===== src/rtl/cpu_sequencer_if.sv =====
// rtl/cpu_sequencer_if.sv - Fetch, decode and data-memory handshake bundle between sequencer and datapath.
interface cpu_sequencer_if #(
  parameter int PC_W = 16
);
  logic [PC_W-1:0] pc;
  logic [15:0]     instruction;
  logic [15:0]     ir;
  logic            jump;
  logic            branch;
  logic            is_zero;
  logic            regwrite_in;
  logic            memwrite_in;
  logic            memtoreg_in;
  logic            mem_ack;
  logic            regwrite_out;
  logic            memwrite_out;
  logic            mem_req;

  modport master (
    output pc, ir, regwrite_out, memwrite_out, mem_req,
    input  instruction, jump, branch, is_zero, regwrite_in, memwrite_in, memtoreg_in, mem_ack
  );

  modport slave (
    input  pc, ir, regwrite_out, memwrite_out, mem_req,
    output instruction, jump, branch, is_zero, regwrite_in, memwrite_in, memtoreg_in, mem_ack
  );
endinterface


===== src/rtl/cpu_sequencer.sv =====
// rtl/cpu_sequencer.sv - Multi-cycle fetch/exec/mem sequencer owning pc and ir for the 16-bit CPU.
// Optional single-step input enabled by defining SEQ_SINGLE_STEP_EN.
module cpu_sequencer #(
  parameter int PC_W       = 16,
  parameter int WAIT_LIMIT = 8
) (
  input  logic        clk,
  input  logic        rst,
  input  logic        run_en_i,
`ifdef SEQ_SINGLE_STEP_EN
  input  logic        step_i,
`endif
  cpu_sequencer_if.master bus,
  output logic        busy_o,
  output logic        halted_o,
  output logic        timeout_err_o,
  output logic [15:0] instr_count_o
);

  localparam int          CNT_W     = $clog2(WAIT_LIMIT + 1);
  localparam logic [15:0] HALT_WORD = 16'hFFFF;

  typedef enum logic [2:0] {
    S_IDLE,
    S_FETCH,
    S_EXEC,
    S_MEM,
    S_HALT
  } state_t;

  state_t          state_q, state_d;
  logic [PC_W-1:0] pc_q, pc_d;
  logic [15:0]     ir_q, ir_d;
  logic [CNT_W-1:0] wait_q, wait_d;
  logic [15:0]     count_q, count_d;
  logic            terr_q, terr_d;
  logic            retire;
  logic            start;
  logic            regwrite;
  logic            memwrite;
  logic [PC_W-1:0] next_pc;

`ifdef SEQ_SINGLE_STEP_EN
  logic step_q, step_d;

  // Only a fresh rising edge of step starts an instruction, so a held step runs once.
  assign step_d = step_i;
  assign start  = run_en_i | (step_i & ~step_q);
`else
  assign start = run_en_i;
`endif

  always_comb begin
    if (bus.jump) begin
      next_pc = PC_W'(ir_q[12:0]);
    end else if (bus.branch && bus.is_zero) begin
      next_pc = PC_W'(ir_q[6:0]);
    end else begin
      next_pc = pc_q + PC_W'(1);
    end
  end

  always_comb begin
    state_d  = state_q;
    pc_d     = pc_q;
    ir_d     = ir_q;
    wait_d   = wait_q;
    count_d  = count_q;
    terr_d   = terr_q;
    retire   = 1'b0;
    regwrite = 1'b0;
    memwrite = 1'b0;

    case (state_q)
      S_IDLE: begin
        if (start) begin
          state_d = S_FETCH;
        end
      end
      S_FETCH: begin
        ir_d    = bus.instruction;
        state_d = S_EXEC;
      end
      S_EXEC: begin
        if (ir_q == HALT_WORD) begin
          state_d = S_HALT;
        end else if (bus.memtoreg_in || bus.memwrite_in) begin
          state_d = S_MEM;
          wait_d  = CNT_W'(1);
        end else begin
          regwrite = bus.regwrite_in;
          retire   = 1'b1;
        end
      end
      S_MEM: begin
        if (bus.mem_ack) begin
          memwrite = bus.memwrite_in;
          regwrite = bus.regwrite_in & bus.memtoreg_in;
          retire   = 1'b1;
        end else if (wait_q == CNT_W'(WAIT_LIMIT)) begin
          terr_d  = 1'b1;
          state_d = S_HALT;
        end else begin
          wait_d = wait_q + CNT_W'(1);
        end
      end
      S_HALT: begin
        state_d = S_HALT;
      end
      default: begin
        state_d = S_IDLE;
      end
    endcase

    // Dropping run_en mid-instruction lets it finish, then parks at the boundary.
    if (retire) begin
      pc_d    = next_pc;
      state_d = run_en_i ? S_FETCH : S_IDLE;
      if (count_q != 16'hFFFF) begin
        count_d = count_q + 16'd1;
      end
    end
  end

  always_ff @(posedge clk or posedge rst) begin
    if (rst) begin
      state_q <= S_IDLE;
      pc_q    <= '0;
      ir_q    <= '0;
      wait_q  <= '0;
      count_q <= '0;
      terr_q  <= 1'b0;
    end else begin
      state_q <= state_d;
      pc_q    <= pc_d;
      ir_q    <= ir_d;
      wait_q  <= wait_d;
      count_q <= count_d;
      terr_q  <= terr_d;
    end
  end

`ifdef SEQ_SINGLE_STEP_EN
  always_ff @(posedge clk or posedge rst) begin
    if (rst) begin
      step_q <= 1'b0;
    end else begin
      step_q <= step_d;
    end
  end
`endif

  // mem_req is decoded from state so an asynchronous reset removes it immediately.
  assign bus.pc           = pc_q;
  assign bus.ir           = ir_q;
  assign bus.mem_req      = (state_q == S_MEM);
  assign bus.regwrite_out = regwrite;
  assign bus.memwrite_out = memwrite;
  assign busy_o           = (state_q != S_IDLE) && (state_q != S_HALT);
  assign halted_o         = (state_q == S_HALT);
  assign timeout_err_o    = terr_q;
  assign instr_count_o    = count_q;

endmodule


===== src/flat_wrapper.sv =====
// flat-port wrapper written by rule: the top's interface ports become plain ports
module cpu_sequencer_flat 
#(
  parameter int PC_W       = 16,
  parameter int WAIT_LIMIT = 8
)
  (clk, rst, run_en_i, busy_o, halted_o, timeout_err_o, instr_count_o, bus_pc, bus_ir, bus_regwrite_out, bus_memwrite_out, bus_mem_req, bus_instruction, bus_jump, bus_branch, bus_is_zero, bus_regwrite_in, bus_memwrite_in, bus_memtoreg_in, bus_mem_ack);
  cpu_sequencer_if #(.PC_W(PC_W)) bus_i ();
  input  logic clk;
  input  logic rst;
  input  logic run_en_i;
  output logic busy_o;
  output logic halted_o;
  output logic timeout_err_o;
  output logic [15:0] instr_count_o;
  output wire logic [$bits(bus_i.pc)-1:0] bus_pc;
  output wire logic [$bits(bus_i.ir)-1:0] bus_ir;
  output wire logic [$bits(bus_i.regwrite_out)-1:0] bus_regwrite_out;
  output wire logic [$bits(bus_i.memwrite_out)-1:0] bus_memwrite_out;
  output wire logic [$bits(bus_i.mem_req)-1:0] bus_mem_req;
  input wire logic [$bits(bus_i.instruction)-1:0] bus_instruction;
  input wire logic [$bits(bus_i.jump)-1:0] bus_jump;
  input wire logic [$bits(bus_i.branch)-1:0] bus_branch;
  input wire logic [$bits(bus_i.is_zero)-1:0] bus_is_zero;
  input wire logic [$bits(bus_i.regwrite_in)-1:0] bus_regwrite_in;
  input wire logic [$bits(bus_i.memwrite_in)-1:0] bus_memwrite_in;
  input wire logic [$bits(bus_i.memtoreg_in)-1:0] bus_memtoreg_in;
  input wire logic [$bits(bus_i.mem_ack)-1:0] bus_mem_ack;
  assign bus_pc = bus_i.pc;
  assign bus_ir = bus_i.ir;
  assign bus_regwrite_out = bus_i.regwrite_out;
  assign bus_memwrite_out = bus_i.memwrite_out;
  assign bus_mem_req = bus_i.mem_req;
  assign bus_i.instruction = bus_instruction;
  assign bus_i.jump = bus_jump;
  assign bus_i.branch = bus_branch;
  assign bus_i.is_zero = bus_is_zero;
  assign bus_i.regwrite_in = bus_regwrite_in;
  assign bus_i.memwrite_in = bus_memwrite_in;
  assign bus_i.memtoreg_in = bus_memtoreg_in;
  assign bus_i.mem_ack = bus_mem_ack;
  cpu_sequencer #(.PC_W(PC_W), .WAIT_LIMIT(WAIT_LIMIT)) u_core (.clk(clk), .rst(rst), .run_en_i(run_en_i), .bus(bus_i), .busy_o(busy_o), .halted_o(halted_o), .timeout_err_o(timeout_err_o), .instr_count_o(instr_count_o));
endmodule

===== config.mk =====
export PLATFORM = asap7
export DESIGN_NAME = cpu_sequencer_flat
export DESIGN_NICKNAME = d
export VERILOG_FILES = /design/src/rtl/cpu_sequencer_if.sv /design/src/rtl/cpu_sequencer.sv /design/src/flat_wrapper.sv
export SDC_FILE = /design/constraint.sdc
export NUM_CORES = 1
export LEC_CHECK = 0
export BUFFER_PORTS_ARGS = -buffer_cell BUFx4_ASAP7_75t_R
export CORE_AREA = 0.5 0.5 12 8.8
export CORNER = WC
export CTS_CLUSTER_DIAMETER = 5
export DETAILED_ROUTE_END_ITERATION = 12
export DIE_AREA = 0 0 12.5 9.3
export PLACE_DENSITY = 0.85
export SETUP_SLACK_MARGIN = 40.0
export SKIP_CTS_REPAIR_TIMING = 1
export SYNTH_ARGS = -nofsm -noshare
export SYNTH_HDL_FRONTEND = slang
export SYNTH_SLANG_ARGS = --single-unit

===== constraint.sdc =====
# times in ps, capacitances in fF
create_clock -name clk -period 685 [get_ports clk]
set_input_delay 137 -clock clk [delete_from_list [all_inputs] [get_ports clk]]
set_output_delay 137 -clock clk [all_outputs]
set_load 1 [all_outputs]

* After elaboration in Yosys (flattened, before gate mapping)
Index checks and enable logic that the tools add are counted.
W data, S select, Z words.
** Cells by class
- $add $sub $neg :: 3
- Equality and inequality tests :: 16
- Multiplexer cells :: 25
- Bitwise operators :: 2
- Reduce and logical (&&, ||, !) cells :: 10
** Operators with widths (number)
- $add A16 B1 Y16 const B :: 2
- $mux W16 :: 2
- $mux W3 :: 6
- $eq A16 B16 Y1 const B :: 1
- $mux W4 :: 4
- $ne A16 B16 Y1 const B :: 1
- $pmux W3 S5 :: 1
- $mux W1 :: 9
- $pmux W4 S2 :: 1
- $eq A3 B2 Y1 const B :: 2
- $ne A2 B2 Y1 const B :: 3
- $ne A3 B2 Y1 const B :: 2
- $reduce_and A5 Y1 :: 1
- $add A4 B1 Y4 const B :: 1
- $eq A4 B4 Y1 const B :: 1
- $ne A4 B1 Y1 const B :: 1
- $pmux W1 S2 :: 2
- $reduce_and A4 Y1 :: 1
- $eq A3 B1 Y1 const B :: 1
- $eq A3 B3 Y1 const B :: 1
- $logic_not A3 Y1 :: 1
- $ne A3 B1 Y1 const B :: 1
- $ne A3 B3 Y1 const B :: 1
- $reduce_and A3 Y1 :: 1
- 8 further kinds :: 9
** Storage, ports and cells
- Flip-flop bits (word level) :: 56
- Input bits :: 26
- Output and inout bits :: 54
- Logic and storage cells :: 62

* Depth between registers and ports, before layout
- Depth in word-level cells :: 6
- Gate-level depth with buffers :: 8
- Gate-level depth less buffers :: 5

* Least setup slack after synthesis
No wires, ideal clock.
- Path kind :: reg2reg
- Start point :: register u_core.pc_q[0] (netlist: u_core.bus.pc[0])
- End point :: register u_core.pc_q[15] (netlist: u_core.bus.pc[15])
- Library setup time :: 10.6 ps
- Arrival time :: 512.3 ps
- Required time :: 674.4 ps
- Path slack :: 162.1 ps
- Cell stages (with the launch flop) :: 7
- Path buffers :: 1
- Clock period less this slack :: 522.9 ps
- Cell sequence :: DFFASRHQNx1 > OR5x2 > OR5x1 > OR4x1 > OR3x1 > OA211x2 > BUFx6f
** On the way
- Word-level cells in the longest chain between the ends :: 3
** RTL lines
- start: declaration :: line cpu_sequencer.sv:32 : logic [PC_W-1:0] pc_q, pc_d;
- start signal: assignment :: line cpu_sequencer.sv:135 : pc_q <= pc_d;
- $add A16 B1 Y16 :: line cpu_sequencer.sv:59 : next_pc = pc_q + PC_W'(1);
- $mux W16 :: line cpu_sequencer.sv:56 : end else if (bus.branch && bus.is_zero) begin
- $mux W16 :: line cpu_sequencer.sv:54 : if (bus.jump) begin
Every way passes these cells.
A chain may end at the register's enable or synchronous reset.

* Worst setup path in the final report
- Start point :: register u_core.state_q[0]
- End point :: output bus_regwrite_out
** On the way
- Word-level cells in the longest chain between the ends :: 2
- Elaborated cells on any way between the ends :: 3
- Those cells by class :: 2 x eq/ne; 1 x mux
** RTL lines
- start: declaration :: line cpu_sequencer.sv:31 : state_t state_q, state_d;
- start signal: assignment :: line cpu_sequencer.sv:134 : state_q <= state_d;
- $eq A3 B2 Y1 :: line cpu_sequencer.sv:74 : case (state_q)
- $pmux W1 S2 (*) :: line cpu_sequencer.sv:74
- end: declaration :: line flat_wrapper.sv:18 : output wire logic [$bits(bus_i.regwrite_out)-1:0] bus_regwrite_out;
Every way passes the cells marked *; elsewhere a longest branch is shown, timed or not.

==> impl_summary.log <==
[metrics] max cap viols: 0
[metrics] global-route wire length before repair: between 1000 and 1500 um
[metrics] run status: finished clean
[metrics] die span in y: approximately 9.3 um
[metrics] critical path endpoint category: output pin
[metrics] data required time of the critical path: about 550 ps
[metrics] worst clock skew: between 6 and 7 ps
[metrics] count of nets left with antenna violations after detail routing: 0
[metrics] total of buffers placed on input and output ports: 79
[metrics] total clock sinks: 56
[metrics] number of design-rule violations left by the first detailed-router iteration: 98
[metrics] vias per std cell: between 6 and 7
[metrics] vias in the first global route: about 3200
[metrics] core area: roughly 93 sq um
[metrics] share of total power in sequential cells: 0.394
[metrics] worst rel slew slack: 0.188
[metrics] mapped cell area: around 46 sq um
[metrics] largest net degree at the start of global routing: 57
[metrics] # rows: 30
[metrics] final worst-path cycle share: 0.902
[metrics] effective utilization at floorplan: 0.494
[metrics] achievable frequency: 1.62 GHz
[metrics] overall die area: between 100 and 150 sq um
[metrics] floorplan die width: between 10 and 15 um
[metrics] maximum buffer depth of the clock tree: 2
[metrics] power density normalized to cell area: 6260 nW/um^2
[metrics] clock tree from TritonCTS: built
[metrics] critical path data arrival time: between 400 and 500 ps
[metrics] final count of negative-setup-slack endpoints: 0
[metrics] root buffer selected by CTS: BUFx4
[metrics] Worst-Skew Late Latency: 86 ps
[metrics] worst hold-check path type: reg -> reg
[metrics] synthesized area per cell: 0.137 sq um
[metrics] overall routing resource usage: 0.0988
[metrics] synthesized netlist cell count: ~330
[metrics] count of vias placed by the detailed router: roughly 3600
[metrics] register bit total from synthesis: 56
[metrics] total count of hold-check failures in the final report: 0
[metrics] warnings from Yosys: 1
[metrics] kind of critical path: reg -> out
[metrics] maximum net fanout on the critical path: 10
[metrics] minimum clock period after layout: 618 ps
[metrics] Gate power share: 0.497
[metrics] Max Transition Viols Final: 0
[metrics] Netlist cell types: 30
[metrics] register area share after synthesis: 0.464
[metrics] kind of start point of the critical path: register
[metrics] net load switching power: about 140 uW
[metrics] internal cell power: about 230 uW
[metrics] fraction of power spent switching nets: 0.374
[metrics] H-tree levels: 2
[metrics] leakage power summed over all cells: roughly 0.59 uW
[metrics] setup TNS: 0 ps
[metrics] Post-Route Utilization: 0.623
[metrics] placed wire-length estimate: about 710 um
[metrics] share of final-layout standard cells stronger than drive strength 1: 0.312
[metrics] clock buffers created by TritonCTS: 5
[metrics] # DRC: 0
[metrics] routed length per placed instance: approximately 1.8 um
[metrics] Max rail drop VDD: 0.00156 V
[metrics] Boundary Pins: 80
[metrics] placer's final routability congestion estimate: between 0.5 and 0.6
[metrics] Worst Max-Slew Pin Slew: 260 ps
[metrics] RSZ-0062 raised after global routing: no
[metrics] post-layout net count: 488
[metrics] global-route congestion overflow total: 0
[metrics] DR pass1 iterations: 4
[metrics] clock transition time at the flip-flop clock pins of the worst setup and hold paths: ~44 ps
[metrics] final antenna diode count: 0
[metrics] portion of total power attributed to the clock network: 0.108
[metrics] area grow syn2layout: 26.2%
[metrics] final wirelength: ~900 um
-- cells by family after synthesis --
kind of cell,after synthesis,synth area share
AND/OR/NAND/NOR,102,0.210
AO/OA/AOI/OAI,88,0.205
buffers and inverters,77,0.0886
flip-flops,56,0.464
XOR/XNOR,9,0.0315
other,1,0.000956
-- final cells by class --
type | count | area [sq um]
Clock buffer | 6 | 0.714
Clock inverter | 1 | 0.0875
Fill cell | 456 | 35.0
Inverter | 61 | 2.70
Multi-Input combinational cell | 199 | 20.4
Sequential cell | 56 | 21.2
Tap cell | 60 | 1.75
Tie cell | 56 | 2.45
Timing Repair Buffer | 83 | 8.37
-- per-layer routing --
layer  vias to the layer above  track usage  routed length [um]
M7                           -            0                   0
M6                           0            0                   0
M5                           0       0.0250                  29
M4                          52       0.0319                 118
M3                         328        0.183                 432
M2                        1912        0.248                 338
M1                        1330            -                   -
-- final timing paths --
kind / startpoint / endpoint / slack (ps) / cells after the start
worst max-delay path: u_core.state_q[0] / bus_regwrite_out / 67 / 5
worst min-delay path: u_core.timeout_err_o / u_core.timeout_err_o / 84 / 1
worst max register to register: u_core.state_q[0] / u_core.bus.pc[13] / 139 / 6
worst min register to register: u_core.timeout_err_o / u_core.timeout_err_o / 84 / 1
max in group asynchronous: rst / u_core.timeout_err_o / 504 / 2
min in group asynchronous: rst / u_core.instr_count_o[2] / 112 / 2
-- synthesized netlist by cell type --
library cell	n	area, sq um
INVx1	61	2.67
DFFASRHQNx1	56	21.2
OA21x2	29	2.96
AO21x1	23	2.01
NAND2x1	22	1.92
OR3x1	19	1.66
OR4x1	18	1.84
NOR2x1	17	1.49
BUFx2	12	0.875
AO22x1	9	1.18
OAI21x1	9	1.05
XNOR2x2	9	1.44
AND3x1	7	0.612
AOI21x1	7	0.816
OR5x1	6	0.700
AO32x1	4	0.467
OA211x2	4	0.467
OR4x2	3	0.350
AND2x2	2	0.175
AND4x1	2	0.204
AND4x2	2	0.233
AOI22x1	2	0.292
BUFx6f	2	0.292
OR2x2	2	0.175
BUFx4	1	0.102
BUFx5	1	0.117
OAI22x1	1	0.146
OR2x4	1	0.117
OR5x2	1	0.131
TIEHIx1	1	0.0437
-- power by group through the flow --
stage / Combinational (uW) / Sequential [uW] / Clock, uW
6_report: 180 / 143 / 39.1
5_1_grt: 188 / 145 / 41.4
3_3_place_gp: 178 / 143 / 0
2_1_floorplan: 128 / 138 / 0
3_5_place_dp: 179 / 144 / 0
4_1_cts: 180 / 142 / 39.6
-- layout by cell type (no fill, tap or decap), types with 3 or more instances in the layout --
| master | Yosys | final |
|---|---|---|
| AND3x1 | 7 | 7 |
| AO21x1 | 23 | 23 |
| AO22x1 | 9 | 9 |
| AO32x1 | 4 | 4 |
| AOI21x1 | 7 | 7 |
| BUFx2 | 12 | 3 |
| BUFx4 | 1 | 84 |
| DFFASRHQNx1 | 56 | 56 |
| INVx1 | 61 | 60 |
| NAND2x1 | 22 | 22 |
| NOR2x1 | 17 | 17 |
| OA211x2 | 4 | 4 |
| OA21x2 | 29 | 29 |
| OAI21x1 | 9 | 9 |
| OR3x1 | 19 | 19 |
| OR4x1 | 18 | 18 |
| OR4x2 | 3 | 3 |
| OR5x1 | 6 | 6 |
| TIEHIx1 | 1 | 56 |
| XNOR2x2 | 9 | 9 |
-- flip-flops by register name (all words and copies together), names as in the netlist --
name                  cells
u_core.wait_q             4
u_core.instr_count_o     16
u_core.state_q            3
u_core.timeout_err_o      1
u_core.bus.pc            16
u_core.bus.ir            16
-- through the flow --
step / std cells / power [uW] / hold WS (ps) / instance area, sq um / setup slack (ps)
global placement: 515 / 321 / 83.2 / 56.9 / 160
CTS: 522 / 361 / 84.2 / 57.7 / 71.4
floorplan: 388 / 265 / 78.2 / 48.2 / 162
detailed placement: 515 / 323 / 83.9 / 56.9 / 153
global route: 522 / 374 / 84.0 / 57.7 / 53.8
finish: 522 / 362 / 84.2 / 57.7 / 67.3
-- critical path, cell delays in order, from the launching register on --
cell	delay, ps
DFFASRHQNx1	145
INVx1	60
AND4x2	77
AO21x1	37
AND3x1	39
BUFx4	35
Power figures use the tool's default switching activity.
